File: src/rtl/phy_pkg.sv
// ----------------------------------------------------------------------------
// phy_pkg
// Shared definitions for the PHY serial link: the idle/alignment comma and the
// receive-aligner state type. Also used by the serialiser and lane checkers.
// ----------------------------------------------------------------------------
package phy_pkg;

    // Idle byte sent by the transmitter whenever it has no valid data
    localparam logic [7:0] COMMA_BYTE = 8'hBC;

    // Receive aligner states (2-bit encoding)
    typedef enum logic [1:0] {
        HUNT   = 2'd0,
        ALIGN  = 2'd1,
        LOCKED = 2'd2
    } rx_state_t;

endpackage

File: src/rtl/serial_rx_align_if.sv
// ----------------------------------------------------------------------------
// serial_rx_align_if
// Bundle between the serial lane and the receive aligner.
//   serial_in : serial bit, MSB of each byte first
//   data_out  : last received byte
//   valid_out : data_out carries a data byte (not comma/idle)
//   byte_stb  : one-cycle pulse when data_out/valid_out update
//   locked    : aligner is in the LOCKED state
// master = lane/consumer side, slave = the aligner.
// ----------------------------------------------------------------------------
interface serial_rx_align_if;

    logic       serial_in;
    logic [7:0] data_out;
    logic       valid_out;
    logic       byte_stb;
    logic       locked;

    modport master (
        output serial_in,
        input  data_out,
        input  valid_out,
        input  byte_stb,
        input  locked
    );

    modport slave (
        input  serial_in,
        output data_out,
        output valid_out,
        output byte_stb,
        output locked
    );

endinterface

File: src/rtl/rx_shift8.sv
// ----------------------------------------------------------------------------
// rx_shift8
// 8-bit MSB-first shift register with comma compare.
//   clk_i      : bit clock
//   rst_n_i    : synchronous active-low reset
//   bit_i      : incoming serial bit
//   sr_next_o  : value the register takes on this edge (newest bit at LSB)
//   is_comma_o : sr_next_o equals COMMA
// ----------------------------------------------------------------------------
module rx_shift8 #(
    parameter logic [7:0] COMMA = 8'hBC
) (
    input  logic       clk_i,
    input  logic       rst_n_i,
    input  logic       bit_i,
    output logic [7:0] sr_next_o,
    output logic       is_comma_o
);

    logic [7:0] sr_q;
    logic [7:0] sr_d;

    // Next shift value: older bits move toward MSB, new bit enters at LSB
    always_comb begin
        sr_d = {sr_q[6:0], bit_i};
    end

    // Shift register storage
    always_ff @(posedge clk_i) begin
        if (!rst_n_i) begin
            sr_q <= 8'h00;
        end else begin
            sr_q <= sr_d;
        end
    end

    assign sr_next_o  = sr_d;
    assign is_comma_o = (sr_d == COMMA);

endmodule

File: src/rtl/serial_rx_align.sv
// ----------------------------------------------------------------------------
// serial_rx_align
// Receive side of the PHY serial link. Deserialises the MSB-first stream,
// aligns on BC_LOCK_COUNT consecutive commas and then presents one byte per
// 8 bit-clocks. Commas are delivered with valid_out=0. Lock is held until reset.
//   clk_8f  : bit clock
//   reset_L : synchronous active-low reset
//   lane    : serial_in in; data_out, valid_out, byte_stb, locked out
// ----------------------------------------------------------------------------
module serial_rx_align
    import phy_pkg::*;
#(
    parameter logic [7:0]  COMMA         = COMMA_BYTE,
    parameter int unsigned BC_LOCK_COUNT = 4
) (
    input  logic              clk_8f,
    input  logic              reset_L,
    serial_rx_align_if.slave  lane
);

    localparam logic [1:0] ST_HUNT   = HUNT;
    localparam logic [1:0] ST_ALIGN  = ALIGN;
    localparam logic [1:0] ST_LOCKED = LOCKED;
    localparam logic [3:0] LOCK_CNT  = 4'(BC_LOCK_COUNT);

    logic [7:0] sr_next_s;
    logic       is_comma_s;
    logic       boundary_s;
    logic [3:0] bc_inc_s;

    logic [1:0] state_q,   state_d;
    logic [2:0] bit_cnt_q, bit_cnt_d;
    logic [3:0] bc_cnt_q,  bc_cnt_d;
    logic [7:0] data_q,    data_d;
    logic       valid_q,   valid_d;
    logic       stb_q,     stb_d;
    logic       locked_q,  locked_d;

    rx_shift8 #(.COMMA(COMMA)) u_shift (
        .clk_i      (clk_8f),
        .rst_n_i    (reset_L),
        .bit_i      (lane.serial_in),
        .sr_next_o  (sr_next_s),
        .is_comma_o (is_comma_s)
    );

    assign boundary_s = (bit_cnt_q == 3'd7);
    // Saturating comma count
    assign bc_inc_s   = (bc_cnt_q < LOCK_CNT) ? (bc_cnt_q + 4'd1) : bc_cnt_q;

    // Aligner FSM, counters and output next-state
    always_comb begin
        state_d   = state_q;
        bit_cnt_d = bit_cnt_q;
        bc_cnt_d  = bc_cnt_q;
        data_d    = data_q;
        valid_d   = valid_q;
        stb_d     = 1'b0;
        locked_d  = locked_q;
        case (state_q)
            ST_HUNT: begin
                // Comma at any bit offset fixes the byte boundary at this edge
                if (is_comma_s) begin
                    bit_cnt_d = 3'd0;
                    bc_cnt_d  = 4'd1;
                    if (LOCK_CNT == 4'd1) begin
                        state_d  = ST_LOCKED;
                        locked_d = 1'b1;
                        data_d   = COMMA;
                        valid_d  = 1'b0;
                        stb_d    = 1'b1;
                    end else begin
                        state_d = ST_ALIGN;
                    end
                end else begin
                    state_d = ST_HUNT;
                end
            end
            ST_ALIGN: begin
                bit_cnt_d = bit_cnt_q + 3'd1;
                if (boundary_s) begin
                    if (is_comma_s) begin
                        bc_cnt_d = bc_inc_s;
                        // Lock-entry edge also delivers the final comma
                        if (bc_inc_s == LOCK_CNT) begin
                            state_d  = ST_LOCKED;
                            locked_d = 1'b1;
                            data_d   = COMMA;
                            valid_d  = 1'b0;
                            stb_d    = 1'b1;
                        end else begin
                            state_d = ST_ALIGN;
                        end
                    end else begin
                        state_d  = ST_HUNT;
                        bc_cnt_d = 4'd0;
                    end
                end else begin
                    state_d = ST_ALIGN;
                end
            end
            ST_LOCKED: begin
                // Only boundary-aligned bytes are examined; straddling commas are ignored
                bit_cnt_d = bit_cnt_q + 3'd1;
                if (boundary_s) begin
                    data_d  = sr_next_s;
                    valid_d = !is_comma_s;
                    stb_d   = 1'b1;
                end else begin
                    stb_d = 1'b0;
                end
            end
            default: begin
                state_d  = ST_HUNT;
                bc_cnt_d = 4'd0;
                locked_d = 1'b0;
                valid_d  = 1'b0;
            end
        endcase
    end

    // State and output registers
    always_ff @(posedge clk_8f) begin
        if (!reset_L) begin
            state_q   <= ST_HUNT;
            bit_cnt_q <= 3'd0;
            bc_cnt_q  <= 4'd0;
            data_q    <= 8'h00;
            valid_q   <= 1'b0;
            stb_q     <= 1'b0;
            locked_q  <= 1'b0;
        end else begin
            state_q   <= state_d;
            bit_cnt_q <= bit_cnt_d;
            bc_cnt_q  <= bc_cnt_d;
            data_q    <= data_d;
            valid_q   <= valid_d;
            stb_q     <= stb_d;
            locked_q  <= locked_d;
        end
    end

    assign lane.data_out  = data_q;
    assign lane.valid_out = valid_q;
    assign lane.byte_stb  = stb_q;
    assign lane.locked    = locked_q;

endmodule

File: src/flat_wrapper.sv
// flat-port wrapper written by rule: the top's interface ports become plain ports
module serial_rx_align_flat import phy_pkg::*;
#(
    parameter logic [7:0]  COMMA         = COMMA_BYTE,
    parameter int unsigned BC_LOCK_COUNT = 4
)
  (clk_8f, reset_L, lane_serial_in, lane_data_out, lane_valid_out, lane_byte_stb, lane_locked);
  serial_rx_align_if lane_i ();
  input  logic clk_8f;
  input  logic reset_L;
  input wire logic [$bits(lane_i.serial_in)-1:0] lane_serial_in;
  output wire logic [$bits(lane_i.data_out)-1:0] lane_data_out;
  output wire logic [$bits(lane_i.valid_out)-1:0] lane_valid_out;
  output wire logic [$bits(lane_i.byte_stb)-1:0] lane_byte_stb;
  output wire logic [$bits(lane_i.locked)-1:0] lane_locked;
  assign lane_i.serial_in = lane_serial_in;
  assign lane_data_out = lane_i.data_out;
  assign lane_valid_out = lane_i.valid_out;
  assign lane_byte_stb = lane_i.byte_stb;
  assign lane_locked = lane_i.locked;
  serial_rx_align #(.COMMA(COMMA), .BC_LOCK_COUNT(BC_LOCK_COUNT)) u_core (.clk_8f(clk_8f), .reset_L(reset_L), .lane(lane_i));
endmodule
File: config.mk
export PLATFORM = asap7
export DESIGN_NAME = serial_rx_align_flat
export DESIGN_NICKNAME = d
export VERILOG_FILES = /design/src/rtl/phy_pkg.sv /design/src/rtl/serial_rx_align_if.sv /design/src/rtl/rx_shift8.sv /design/src/rtl/serial_rx_align.sv /design/src/flat_wrapper.sv
export SDC_FILE = /design/constraint.sdc
export NUM_CORES = 1
export LEC_CHECK = 0
export BUFFER_PORTS_ARGS = -buffer_cell BUFx3_ASAP7_75t_R
export CORE_UTILIZATION = 40
export CORNER = BC
export CTS_BUF_LIST = BUFx2_ASAP7_75t_R BUFx4_ASAP7_75t_R BUFx8_ASAP7_75t_R
export CTS_CLUSTER_SIZE = 20
export DETAILED_ROUTE_END_ITERATION = 12
export HOLD_SLACK_MARGIN = 3.0
export SYNTH_ARGS = -nofsm -noshare
export SYNTH_HDL_FRONTEND = slang
export SYNTH_SLANG_ARGS = --single-unit
File: constraint.sdc
# times in ps, capacitances in fF
create_clock -name clk_8f -period 228 [get_ports clk_8f]
set_clock_uncertainty 15 [all_clocks]
set_input_delay 34.2 -clock clk_8f [delete_from_list [all_inputs] [get_ports clk_8f]]
set_output_delay 34.2 -clock clk_8f [all_outputs]
set_load 1 [all_outputs]
==> run_results.csv, run 1 <==
group,metric,value,unit
sta,period_share,96.5,%
setup_path,crit_family,"simple AND/OR/NAND/NOR gates",
yosys,synth_area,19.3,µm²
yosys,dominantRegCellSynth,"DFFHQNx1",
power_and_ir_drop,p_seq_share,65.5,%
sta,slew_viol_final,0,
setup_path,cp_slowest_cell,"DFFHQNx1",
yosys,yosysTopAreaCell,"DFFHQNx1",
setup_path,cp.arrival,234,ps
clock_tree,clk_latency,40,ps
clock_tree,cts_max_level,1,
clock_tree,cts_sinks,27,
floorplan,dieWidth,8.94,µm
sta,hold_violations,0,
setup_path,cp_max_fo,10,
finish,fill_cells,267,
route,wl_m3,145,µm
placement,place_congestion,0.493,
setup_path,path_buf_inv,1,
setup_path,crit_chain,"OR4x1, OR5x1, BUFx3, OR2x4, OR4x1, AOI21x1",
yosys,synthArstFlopShare,0,%
power_and_ir_drop,clkPwrFrac,31.1,%
sta,tns,0,ps
power_and_ir_drop,p_int,0.206,mW
floorplan,initial_core_util,41.3,%
finish,syn2layout_area_growth,14.7,%
placement,dp_worst_setup_slack,14.3,ps
route,drt_iter0_markers,21,
finish,ff_latch_area,7.87,µm²
sta,period_minus_slack,220,ps
clock_tree,cts_buffers,3,
yosys,synth_top_area_share,40.8,%
sta,slew_headroom,79.9,%
power_and_ir_drop,leakage,14.8,nW
outcome,status,"complete, no violations",
clock_tree,clock-root-buffer,"BUFx2",
floorplan,dieArea,79.9,µm²
setup_path,endpoint_kind,"flip-flop",
clock_tree,cts_max_path_buffers,2,
clock_tree,path_clk_slew,38,ps
route,ant_nets,0,
route,routed-via-count,1285,
route,firstDrtPassIters,2,
setup_path,cpMostUsedCell,"OR4x1",
setup_path,crit_type,"flip-flop to flip-flop",
global_route,grt_max_degree,28,
yosys,ys_seq_area_share,40.8,%
sta,rsz0062_at_grt,"no",
route,wl_m4,15,µm
sta,worst_slew_pin_slew,64.4,ps
yosys,synth_warnings,1,
setup_path,start_kind,"flip-flop",
yosys,syn_avg_cell_area,0.124,µm²
placement,place_hpwl,235,µm
power_and_ir_drop,ir_worst_vdd,3.19,mV
yosys,synthTopCellsByArea,"DFFHQNx1 (41%), OA21x2 (10%), INVx1 (6.4%)",
finish,multi_input_area,9.58,µm²
route,post-route-drc-count,0,
sta,fmax,4550,MHz
job,drv_cap,0,
worst_hold_path,hold_path_class,"input pin to flip-flop",
power_and_ir_drop,p_sw_share,24.8,%
setup_path,slowest_delay,44,ps
floorplan,core_area,46.7,µm²
setup_path,cp.required,242,ps
power_and_ir_drop,combPwrFrac,3.4,%
yosys,ys_ff_latch,27,
setup_path,reg2reg_slack,8,ps
global_route,grt_pass1_wl,535,µm
global_route,overflow,0,
route,wl_m2,146,µm
clock_tree,cts_tree,"built",
yosys,ys_types,26,
finish,drive_gt1_share,42.1,%
yosys,synth_cells,155,
clock_tree,post_cts_resized,0,
yosys,syn_nets,158,
global_route,grtUsageTotal,5.20,%
finish,layout.nets,175,
route,wl_per_cell,1.43,µm
sta,finalSetupViolations,0,
floorplan,io_pins,14,
global_route,grt_pass1_vias,1252,
route,avgViaCountPerCell,5.81,
finish,antennaDiodeCount,0,
power_and_ir_drop,power.switching,0.0677,mW
placement,portBuffers,13,
floorplan,rows,25,
floorplan,fp.dieH,8.94,µm
power_and_ir_drop,power.density,12400,nW/µm²
route,wirelength,316,µm
sta,setup_ws,8.05,ps
synth_stat cells, types with 3 or more instances:
cell type / instances
OAI21x1: 4
OR2x2: 3
NAND2x1: 6
AND3x1: 3
INVx1: 28
NOR2x1: 8
OA21x2: 19
BUFx2: 5
DFFHQNx1: 27
OR3x1: 6
AO21x1: 9
AND2x2: 12
OA211x2: 9
registers in the layout, indices dropped and copies added (netlist names):
| name | flops |
|---|---|
| u_core.lane.locked | 1 |
| u_core.state_q | 2 |
| u_core.lane.byte_stb | 1 |
| u_core.bc_cnt_q | 4 |
| u_core.bit_cnt_q | 3 |
| u_core.lane.valid_out | 1 |
| u_core.u_shift.sr_q | 7 |
| u_core.lane.data_out | 8 |
final timing paths:
| kind | end | cells past startpoint | start |
|---|---|---|---|
| max | u_core.state_q[1]$_SDFFE_PN0N_ | 6 | u_core.u_shift.sr_q[2]$_SDFF_PN0_ |
| min | u_core.bit_cnt_q[0]$_SDFFE_PN0P_ | 2 | reset_L |
| max reg2reg | u_core.state_q[1]$_SDFFE_PN0N_ | 6 | u_core.u_shift.sr_q[2]$_SDFF_PN0_ |
| min reg2reg | u_core.lane.locked$_SDFFE_PN0P_ | 1 | u_core.lane.locked$_SDFFE_PN0P_ |
layout by cell type (no fill, tap or decap), drive strengths merged:
| cell | instances |
|---|---|
| AND2 | 12 |
| OR3 | 7 |
| AOI211 | 1 |
| AND4 | 2 |
| OAI21 | 4 |
| INV | 29 |
| AND3 | 3 |
| OR4 | 2 |
| AOI21 | 1 |
| XNOR2 | 2 |
| NAND2 | 6 |
| NOR2 | 8 |
| OR2 | 4 |
| AO21 | 9 |
| AOI221 | 1 |
| BUF | 22 |
| OA211 | 9 |
| OA21 | 19 |
| AO211 | 1 |
| OA31 | 1 |
| OR5 | 1 |
| DFFHQN | 27 |
final cells by class:
type / count / area share (%)
timing repair buffer: 19 / 7.39
multi-input combinational: 93 / 43.3
clock buffer: 3 / 0.989
clock inverter: 1 / 0.528
tap: 50 / 6.60
sequential: 27 / 35.6
inverter: 28 / 5.54
per-layer routing:
layer	vias to the layer above	share of wire, %	track usage, %
M1	542	-	-
M4	11	4.7	1.52
M7	-	0	0
M2	688	46	12.6
M3	44	46	9.58
M6	0	0	0
M5	0	2.5	1.70
cell families after synthesis:
group,count (synthesis),share of synthesized area [%]
buffers and inverters,35,9.46
flip-flops,27,40.8
XOR/XNOR,2,1.66
AO/OA/AOI/OAI,46,26.9
AND/OR/NAND/NOR,45,21.1
power groups by stage:
stage / logic [mW] / clock network [mW] / registers (mW)
2_1_floorplan: 0.00758 / 0 / 0.186
3_3_place_gp: 0.00857 / 0 / 0.186
3_5_place_dp: 0.00860 / 0 / 0.186
4_1_cts: 0.00937 / 0.0870 / 0.179
5_1_grt: 0.00978 / 0.0907 / 0.179
6_report: 0.00932 / 0.0852 / 0.179
metrics by stage:
step / util (%) / std cells / hold slack [ps] / instance area, µm² / power (mW)
after floorplan: - / 155 / 22.2 / 19.3 / 0.194
after detailed placement: 46.3 / 215 / 25.6 / 21.6 / 0.195
after CTS: 47.4 / 221 / 5.00 / 22.1 / 0.276
final: 47.4 / 221 / 5.45 / 22.1 / 0.274
after global routing: 47.4 / 221 / 4.67 / 22.1 / 0.280
after global placement: 46.3 / 215 / 25.6 / 21.6 / 0.195
what timing repair did:
action / in CTS / in global routing
endpoints found under the setup margin: 0 / 0
setup buffers: 0 / 0
hold buffers: 2 / 0
endpoints found under the hold margin: 1 / 0
(Power assumes the default switching activity.)
==> run 2, diff against run 1 <==
CORE_UTILIZATION = 60   (was 40)
PLACE_DENSITY = 0.82   (was default)
==> run 2 against run 1 <==
  * Sequential cell count unchanged
  * Maximum frequency increased by 0.93%
  * Global-route usage is 1.9 points higher
  * Sequential power about the same
  * Clock-buffer cell count grew 1
  * Via count increased by 2.9%
  * Combinational power shrank 4.4%
  * Die area fell by 26%
  * Total power is 3.5% lower
  * Critical endpoint unchanged
  * Largest cell class unchanged
==> run_results.csv, run 2 (same netlist as run 1, synthesis figures left out) <==
group,metric,value,unit
placement,post_dp_cell_area,21.3,µm²
finish,layout.nets,174,
floorplan,io_pins,14,
clock_tree,cts_sinks,27,
global_route,grt_max_degree,28,
clock_tree,path_clk_slew,31,ps
finish,final_common_cell,"INVx1",
finish,largest_reg_flops,8,
finish,antennaDiodeCount,0,
clock_tree,clock-root-buffer,"BUFx2",
route,ant_nets,0,
setup_path,path_buf_inv,1,
placement,place_hpwl,238,µm
sta,finalSetupViolations,0,
placement,place_congestion,0.469,
route,firstDrtPassIters,3,
floorplan,dieArea,58.8,µm²
route,wl_per_cell,1.49,µm
route,wirelength,313,µm
clock_tree,cts_max_path_buffers,2,
clock_tree,clk_latency,38,ps
sta,period_share,95.6,%
worst_hold_path,hold_path_class,"input pin to flip-flop",
clock_tree,cts_buffers,3,
setup_path,startpoint,"u_core.u_shift.sr_q[6]$_SDFF_PN0_",
power_and_ir_drop,power.density,12200,nW/µm²
setup_path,start_kind,"flip-flop",
route,avgViaCountPerCell,6.30,
power_and_ir_drop,leakage,14.7,nW
worst_hold_path,holdCritStartpoint,"lane_serial_in",
finish,syn2layout_area_growth,12.6,%
global_route,grtUsageTotal,7.12,%
floorplan,core_area,30.3,µm²
sta,slew_headroom,80.8,%
sta,period_minus_slack,218,ps
finish,drive_gt1_share,41.8,%
setup_path,cp_max_fo,10,
power_and_ir_drop,ir_worst_vdd,7.54,mV
finish,fill_cells,170,
route,routed-via-count,1322,
sta,setup_ws,10.1,ps
setup_path,crit_type,"flip-flop to flip-flop",
clock_tree,cts_max_level,1,
route,drt_iter0_markers,25,
sta,slew_viol_final,0,
clock_tree,cts_tree,"built",
sta,rsz0062_at_grt,"no",
placement,dp_worst_setup_slack,13.2,ps
global_route,grt_pass1_wl,544,µm
floorplan,initial_core_util,63.6,%
setup_path,cpMostUsedCell,"OR4x1",
route,post-route-drc-count,0,
clock_tree,postCtsSetupBuffers,0,
global_route,overflow,0,
setup_path,cp_slowest_cell,"DFFHQNx1",
setup_path,crit_chain,"OR4x1, OR5x1, BUFx3, OR2x4, OR4x1, AOI21x1",
finish,final_cell_mix,"INVx1 (28), DFFHQNx1 (27), OA21x2 (19)",
setup_path,timing.rr.start,"u_core.u_shift.sr_q[6]$_SDFF_PN0_",
setup_path,endpoint_kind,"flip-flop",
sta,fmax,4590,MHz
floorplan,rows,20,
power_and_ir_drop,finalPower,0.264,mW
setup_path,crit_family,"simple AND/OR/NAND/NOR gates",
setup_path,cp.arrival,231,ps
placement,portBuffers,13,
finish,final_area,21.7,µm²
setup_path,slowest_delay,44,ps
floorplan,dieWidth,7.67,µm
global_route,grt_pass1_vias,1250,
outcome,status,"complete, no violations",
finish,multi_input_area,9.58,µm²
finish,ff_latch_area,7.87,µm²
sta,tns,0,ps
floorplan,fp.dieH,7.67,µm
setup_path,cp.required,241,ps
sta,worst_slew_pin_slew,61.4,ps
job,drv_cap,0,
sta,hold_violations,0,
[run 2: changes by cell type in the layout (fill, tap and decap cells not counted), sizes merged]
cell / before / now
INV: 29 / 28
[run 2: layout make-up]
type / count / area share, %
Multi-Input combinational cell: 93 / 44.2
Sequential cell: 27 / 36.3
Timing Repair Buffer: 18 / 7.19
Inverter: 28 / 5.65
Clock buffer: 4 / 1.34
Tap cell: 40 / 5.38
[run 2: worst reg2reg max path: stages, from the launching register on]
cell      delay [ps]
DFFHQNx1          44
OR4x1             27
OR5x1             36
BUFx3             22
OR2x4             27
OR4x1             29
AOI21x1            9
[run 2: per-layer routing]
metal  vias up  track usage (%)  wire [µm]
M1         540                -          -
M4          12             1.48         21
M6           0                0          0
M3          64             14.6        156
M7           -                0          0
M2         706             16.0        127
M5           0             2.53          7
[run 2: path summary, 6_finish.rpt]
path | endpoint | slack [ps] | cells past startpoint
worst max-delay path | u_core.state_q[1]$_SDFFE_PN0N_ | 10 | 6
worst min register to register | u_core.lane.locked$_SDFFE_PN0P_ | 28 | 1
worst max register to register | u_core.state_q[1]$_SDFFE_PN0N_ | 10 | 6
worst min-delay path | u_core.u_shift.sr_q[0]$_SDFF_PN0_ | 7 | 3
[run 2: repair_timing]
item	CTS	global route
hold buffers	1	0
endpoints found under the hold margin	1	0
gates resized for setup	0	0
[run 2: through the flow]
step | std cells | util (%) | hold slack [ps]
3_3_place_gp | 205 | 70.3 | 25.5
4_1_cts | 210 | 71.5 | 5.26
2_1_floorplan | 155 | - | 22.2
6_report | 210 | 71.5 | 6.79
3_5_place_dp | 205 | 70.3 | 25.3
5_1_grt | 210 | 71.5 | 4.74
[run 2: power by group]
part | total [mW] | switching (mW) | internal [mW]
Sequential | 0.179 | 0.000724 | 0.178
Clock | 0.0761 | 0.0524 | 0.0237
Combinational | 0.00891 | 0.00479 | 0.00411
Total | 0.264 | 0.0579 | 0.206
==> run 3, diff against run 2 <==
clock period = 245 ps   (was 228 ps; I/O delays follow)
==> run 3 against run 2 <==
  * First-iteration DRC count shrank 4.0%
  * Sequential cell count unchanged
  * Worst setup slack improved by 15 ps
  * Utilization hardly changed
  * Combinational power down 7.5%
  * Total power down 6.0%
  * Cell area barely moved
  * Cell count unchanged
  * Clock-buffer cell count shrank 1
  * Global-route usage fell by 0.50 points
  * Non-clock buffer count stayed put
  * Register-to-register slack better by 15 ps
==> run_results.csv, run 3 (same netlist as run 1, synthesis figures left out) <==
group,metric,value,unit
setup_path,slowest_delay,43,ps
route,wirelength,297,µm
floorplan,fp.dieH,7.67,µm
route,routed-via-count,1282,
route,post-route-drc-count,0,
sta,slew_viol_final,0,
setup_path,start_kind,"flip-flop",
sta,period_minus_slack,220,ps
clock_tree,cts_tree,"built",
finish,final_cell_mix,"INVx1 (28), DFFHQNx1 (27), OA21x2 (19)",
floorplan,io_pins,14,
finish,syn2layout_area_growth,12.6,%
route,firstDrtPassIters,2,
sta,setup_ws,24.9,ps
sta,slew_headroom,81.1,%
floorplan,initial_core_util,63.6,%
setup_path,cp_max_fo,10,
sta,rsz0062_at_grt,"no",
setup_path,endpoint_kind,"flip-flop",
clock_tree,cts_max_path_buffers,2,
sta,tns,0,ps
power_and_ir_drop,finalPower,0.248,mW
sta,worst_slew_pin_slew,60.3,ps
clock_tree,path_clk_slew,35,ps
global_route,grt_pass1_vias,1213,
route,wl_per_cell,1.41,µm
setup_path,cp_slowest_cell,"DFFHQNx1",
sta,fmax,4540,MHz
setup_path,crit_type,"flip-flop to flip-flop",
sta,finalSetupViolations,0,
power_and_ir_drop,ir_worst_vdd,6.81,mV
clock_tree,cts_sinks,27,
sta,hold_violations,0,
power_and_ir_drop,leakage,14.7,nW
route,drt_iter0_markers,24,
global_route,grt_pass1_wl,509,µm
outcome,status,"complete, no violations",
floorplan,dieArea,58.8,µm²
finish,drive_gt1_share,41.8,%
clock_tree,postCtsSetupBuffers,0,
clock_tree,clk_latency,39,ps
job,drv_cap,0,
sta,period_share,89.8,%
placement,dp_worst_setup_slack,31.8,ps
floorplan,rows,20,
clock_tree,clock-root-buffer,"BUFx2",
setup_path,cp.arrival,234,ps
setup_path,cp.required,259,ps
placement,post_dp_cell_area,21.3,µm²
floorplan,dieWidth,7.67,µm
route,avgViaCountPerCell,6.10,
global_route,overflow,0,
placement,place_hpwl,225,µm
finish,largest_reg_flops,8,
clock_tree,cts_max_level,1,
placement,portBuffers,13,
finish,antennaDiodeCount,0,
finish,layout.nets,174,
placement,place_congestion,0.473,
worst_hold_path,hold_path_class,"input pin to flip-flop",
route,ant_nets,0,
floorplan,core_area,30.3,µm²
setup_path,crit_chain,"OR4x1, OR5x1, BUFx3, OR2x4, OR4x1, AOI21x1",
power_and_ir_drop,power.density,11400,nW/µm²
global_route,grtUsageTotal,6.62,%
clock_tree,cts_buffers,3,
global_route,grt_max_degree,28,
setup_path,cpMostUsedCell,"OR4x1",
finish,final_area,21.7,µm²
finish,final_common_cell,"INVx1",
## run 3: changes by cell type in the layout (fill, tap and decap cells not counted), sizes merged
cell / previous run / this run
BUF: 22 / 21
INV: 28 / 29
## run 3: metrics by stage
step	instances	hold slack, ps	utilization [%]
after floorplan	155	24.0	-
after global placement	205	26.0	70.3
after detailed placement	205	26.0	70.3
after CTS	210	5.25	71.6
after global routing	210	4.26	71.6
final	210	5.57	71.6
## run 3: worst max-delay path: cells and delay by family, from the launching register on
kind	cells	cell delay (ps)
buffers and inverters	1	22
AOI/OAI and AO/OA	1	9
DFF	1	43
and+or+nand+nor	4	118
## run 3: cell type report
| type | instances | area [µm²] |
|---|---|---|
| clock buffers | 3 | 0.219 |
| clock inverters | 1 | 0.0875 |
| fillers | 153 | 8.62 |
| inverters | 28 | 1.22 |
| multi-input cells | 93 | 9.58 |
| flip-flops and latches | 27 | 7.87 |
| well taps | 40 | 1.17 |
| repair buffers | 18 | 1.56 |
## run 3: what timing repair did
item | in CTS | in global routing
hold buffers | 1 | 0
endpoints found under the hold margin | 1 | 0
resized for setup | 0 | 0
## run 3: layer usage
layer	GRT usage (%)	routed length [µm]
M2	14.9	126
M3	13.3	144
M4	1.77	19
M5	2.24	6
M6	0	0
M7	0	0
## run 3: worst paths after layout
kind	from	to	slack [ps]	cells past startpoint
hold / removal	lane_serial_in	u_core.u_shift.sr_q[0]$_SDFF_PN0_	6	3
hold reg to reg	u_core.lane.locked$_SDFFE_PN0P_	u_core.lane.locked$_SDFFE_PN0P_	27	1
setup reg to reg	u_core.u_shift.sr_q[2]$_SDFF_PN0_	u_core.state_q[1]$_SDFFE_PN0N_	25	6
setup / recovery	u_core.u_shift.sr_q[2]$_SDFF_PN0_	u_core.state_q[1]$_SDFFE_PN0N_	25	6
## run 3: power breakdown
| group | internal, mW | switching (mW) | leakage, nW |
|---|---|---|---|
| Sequential | 0.166 | 0.000576 | 4.45 |
| Clock | 0.0199 | 0.0534 | 0.196 |
| Combinational | 0.00383 | 0.00440 | 10.1 |
| Total | 0.190 | 0.0583 | 14.7 |
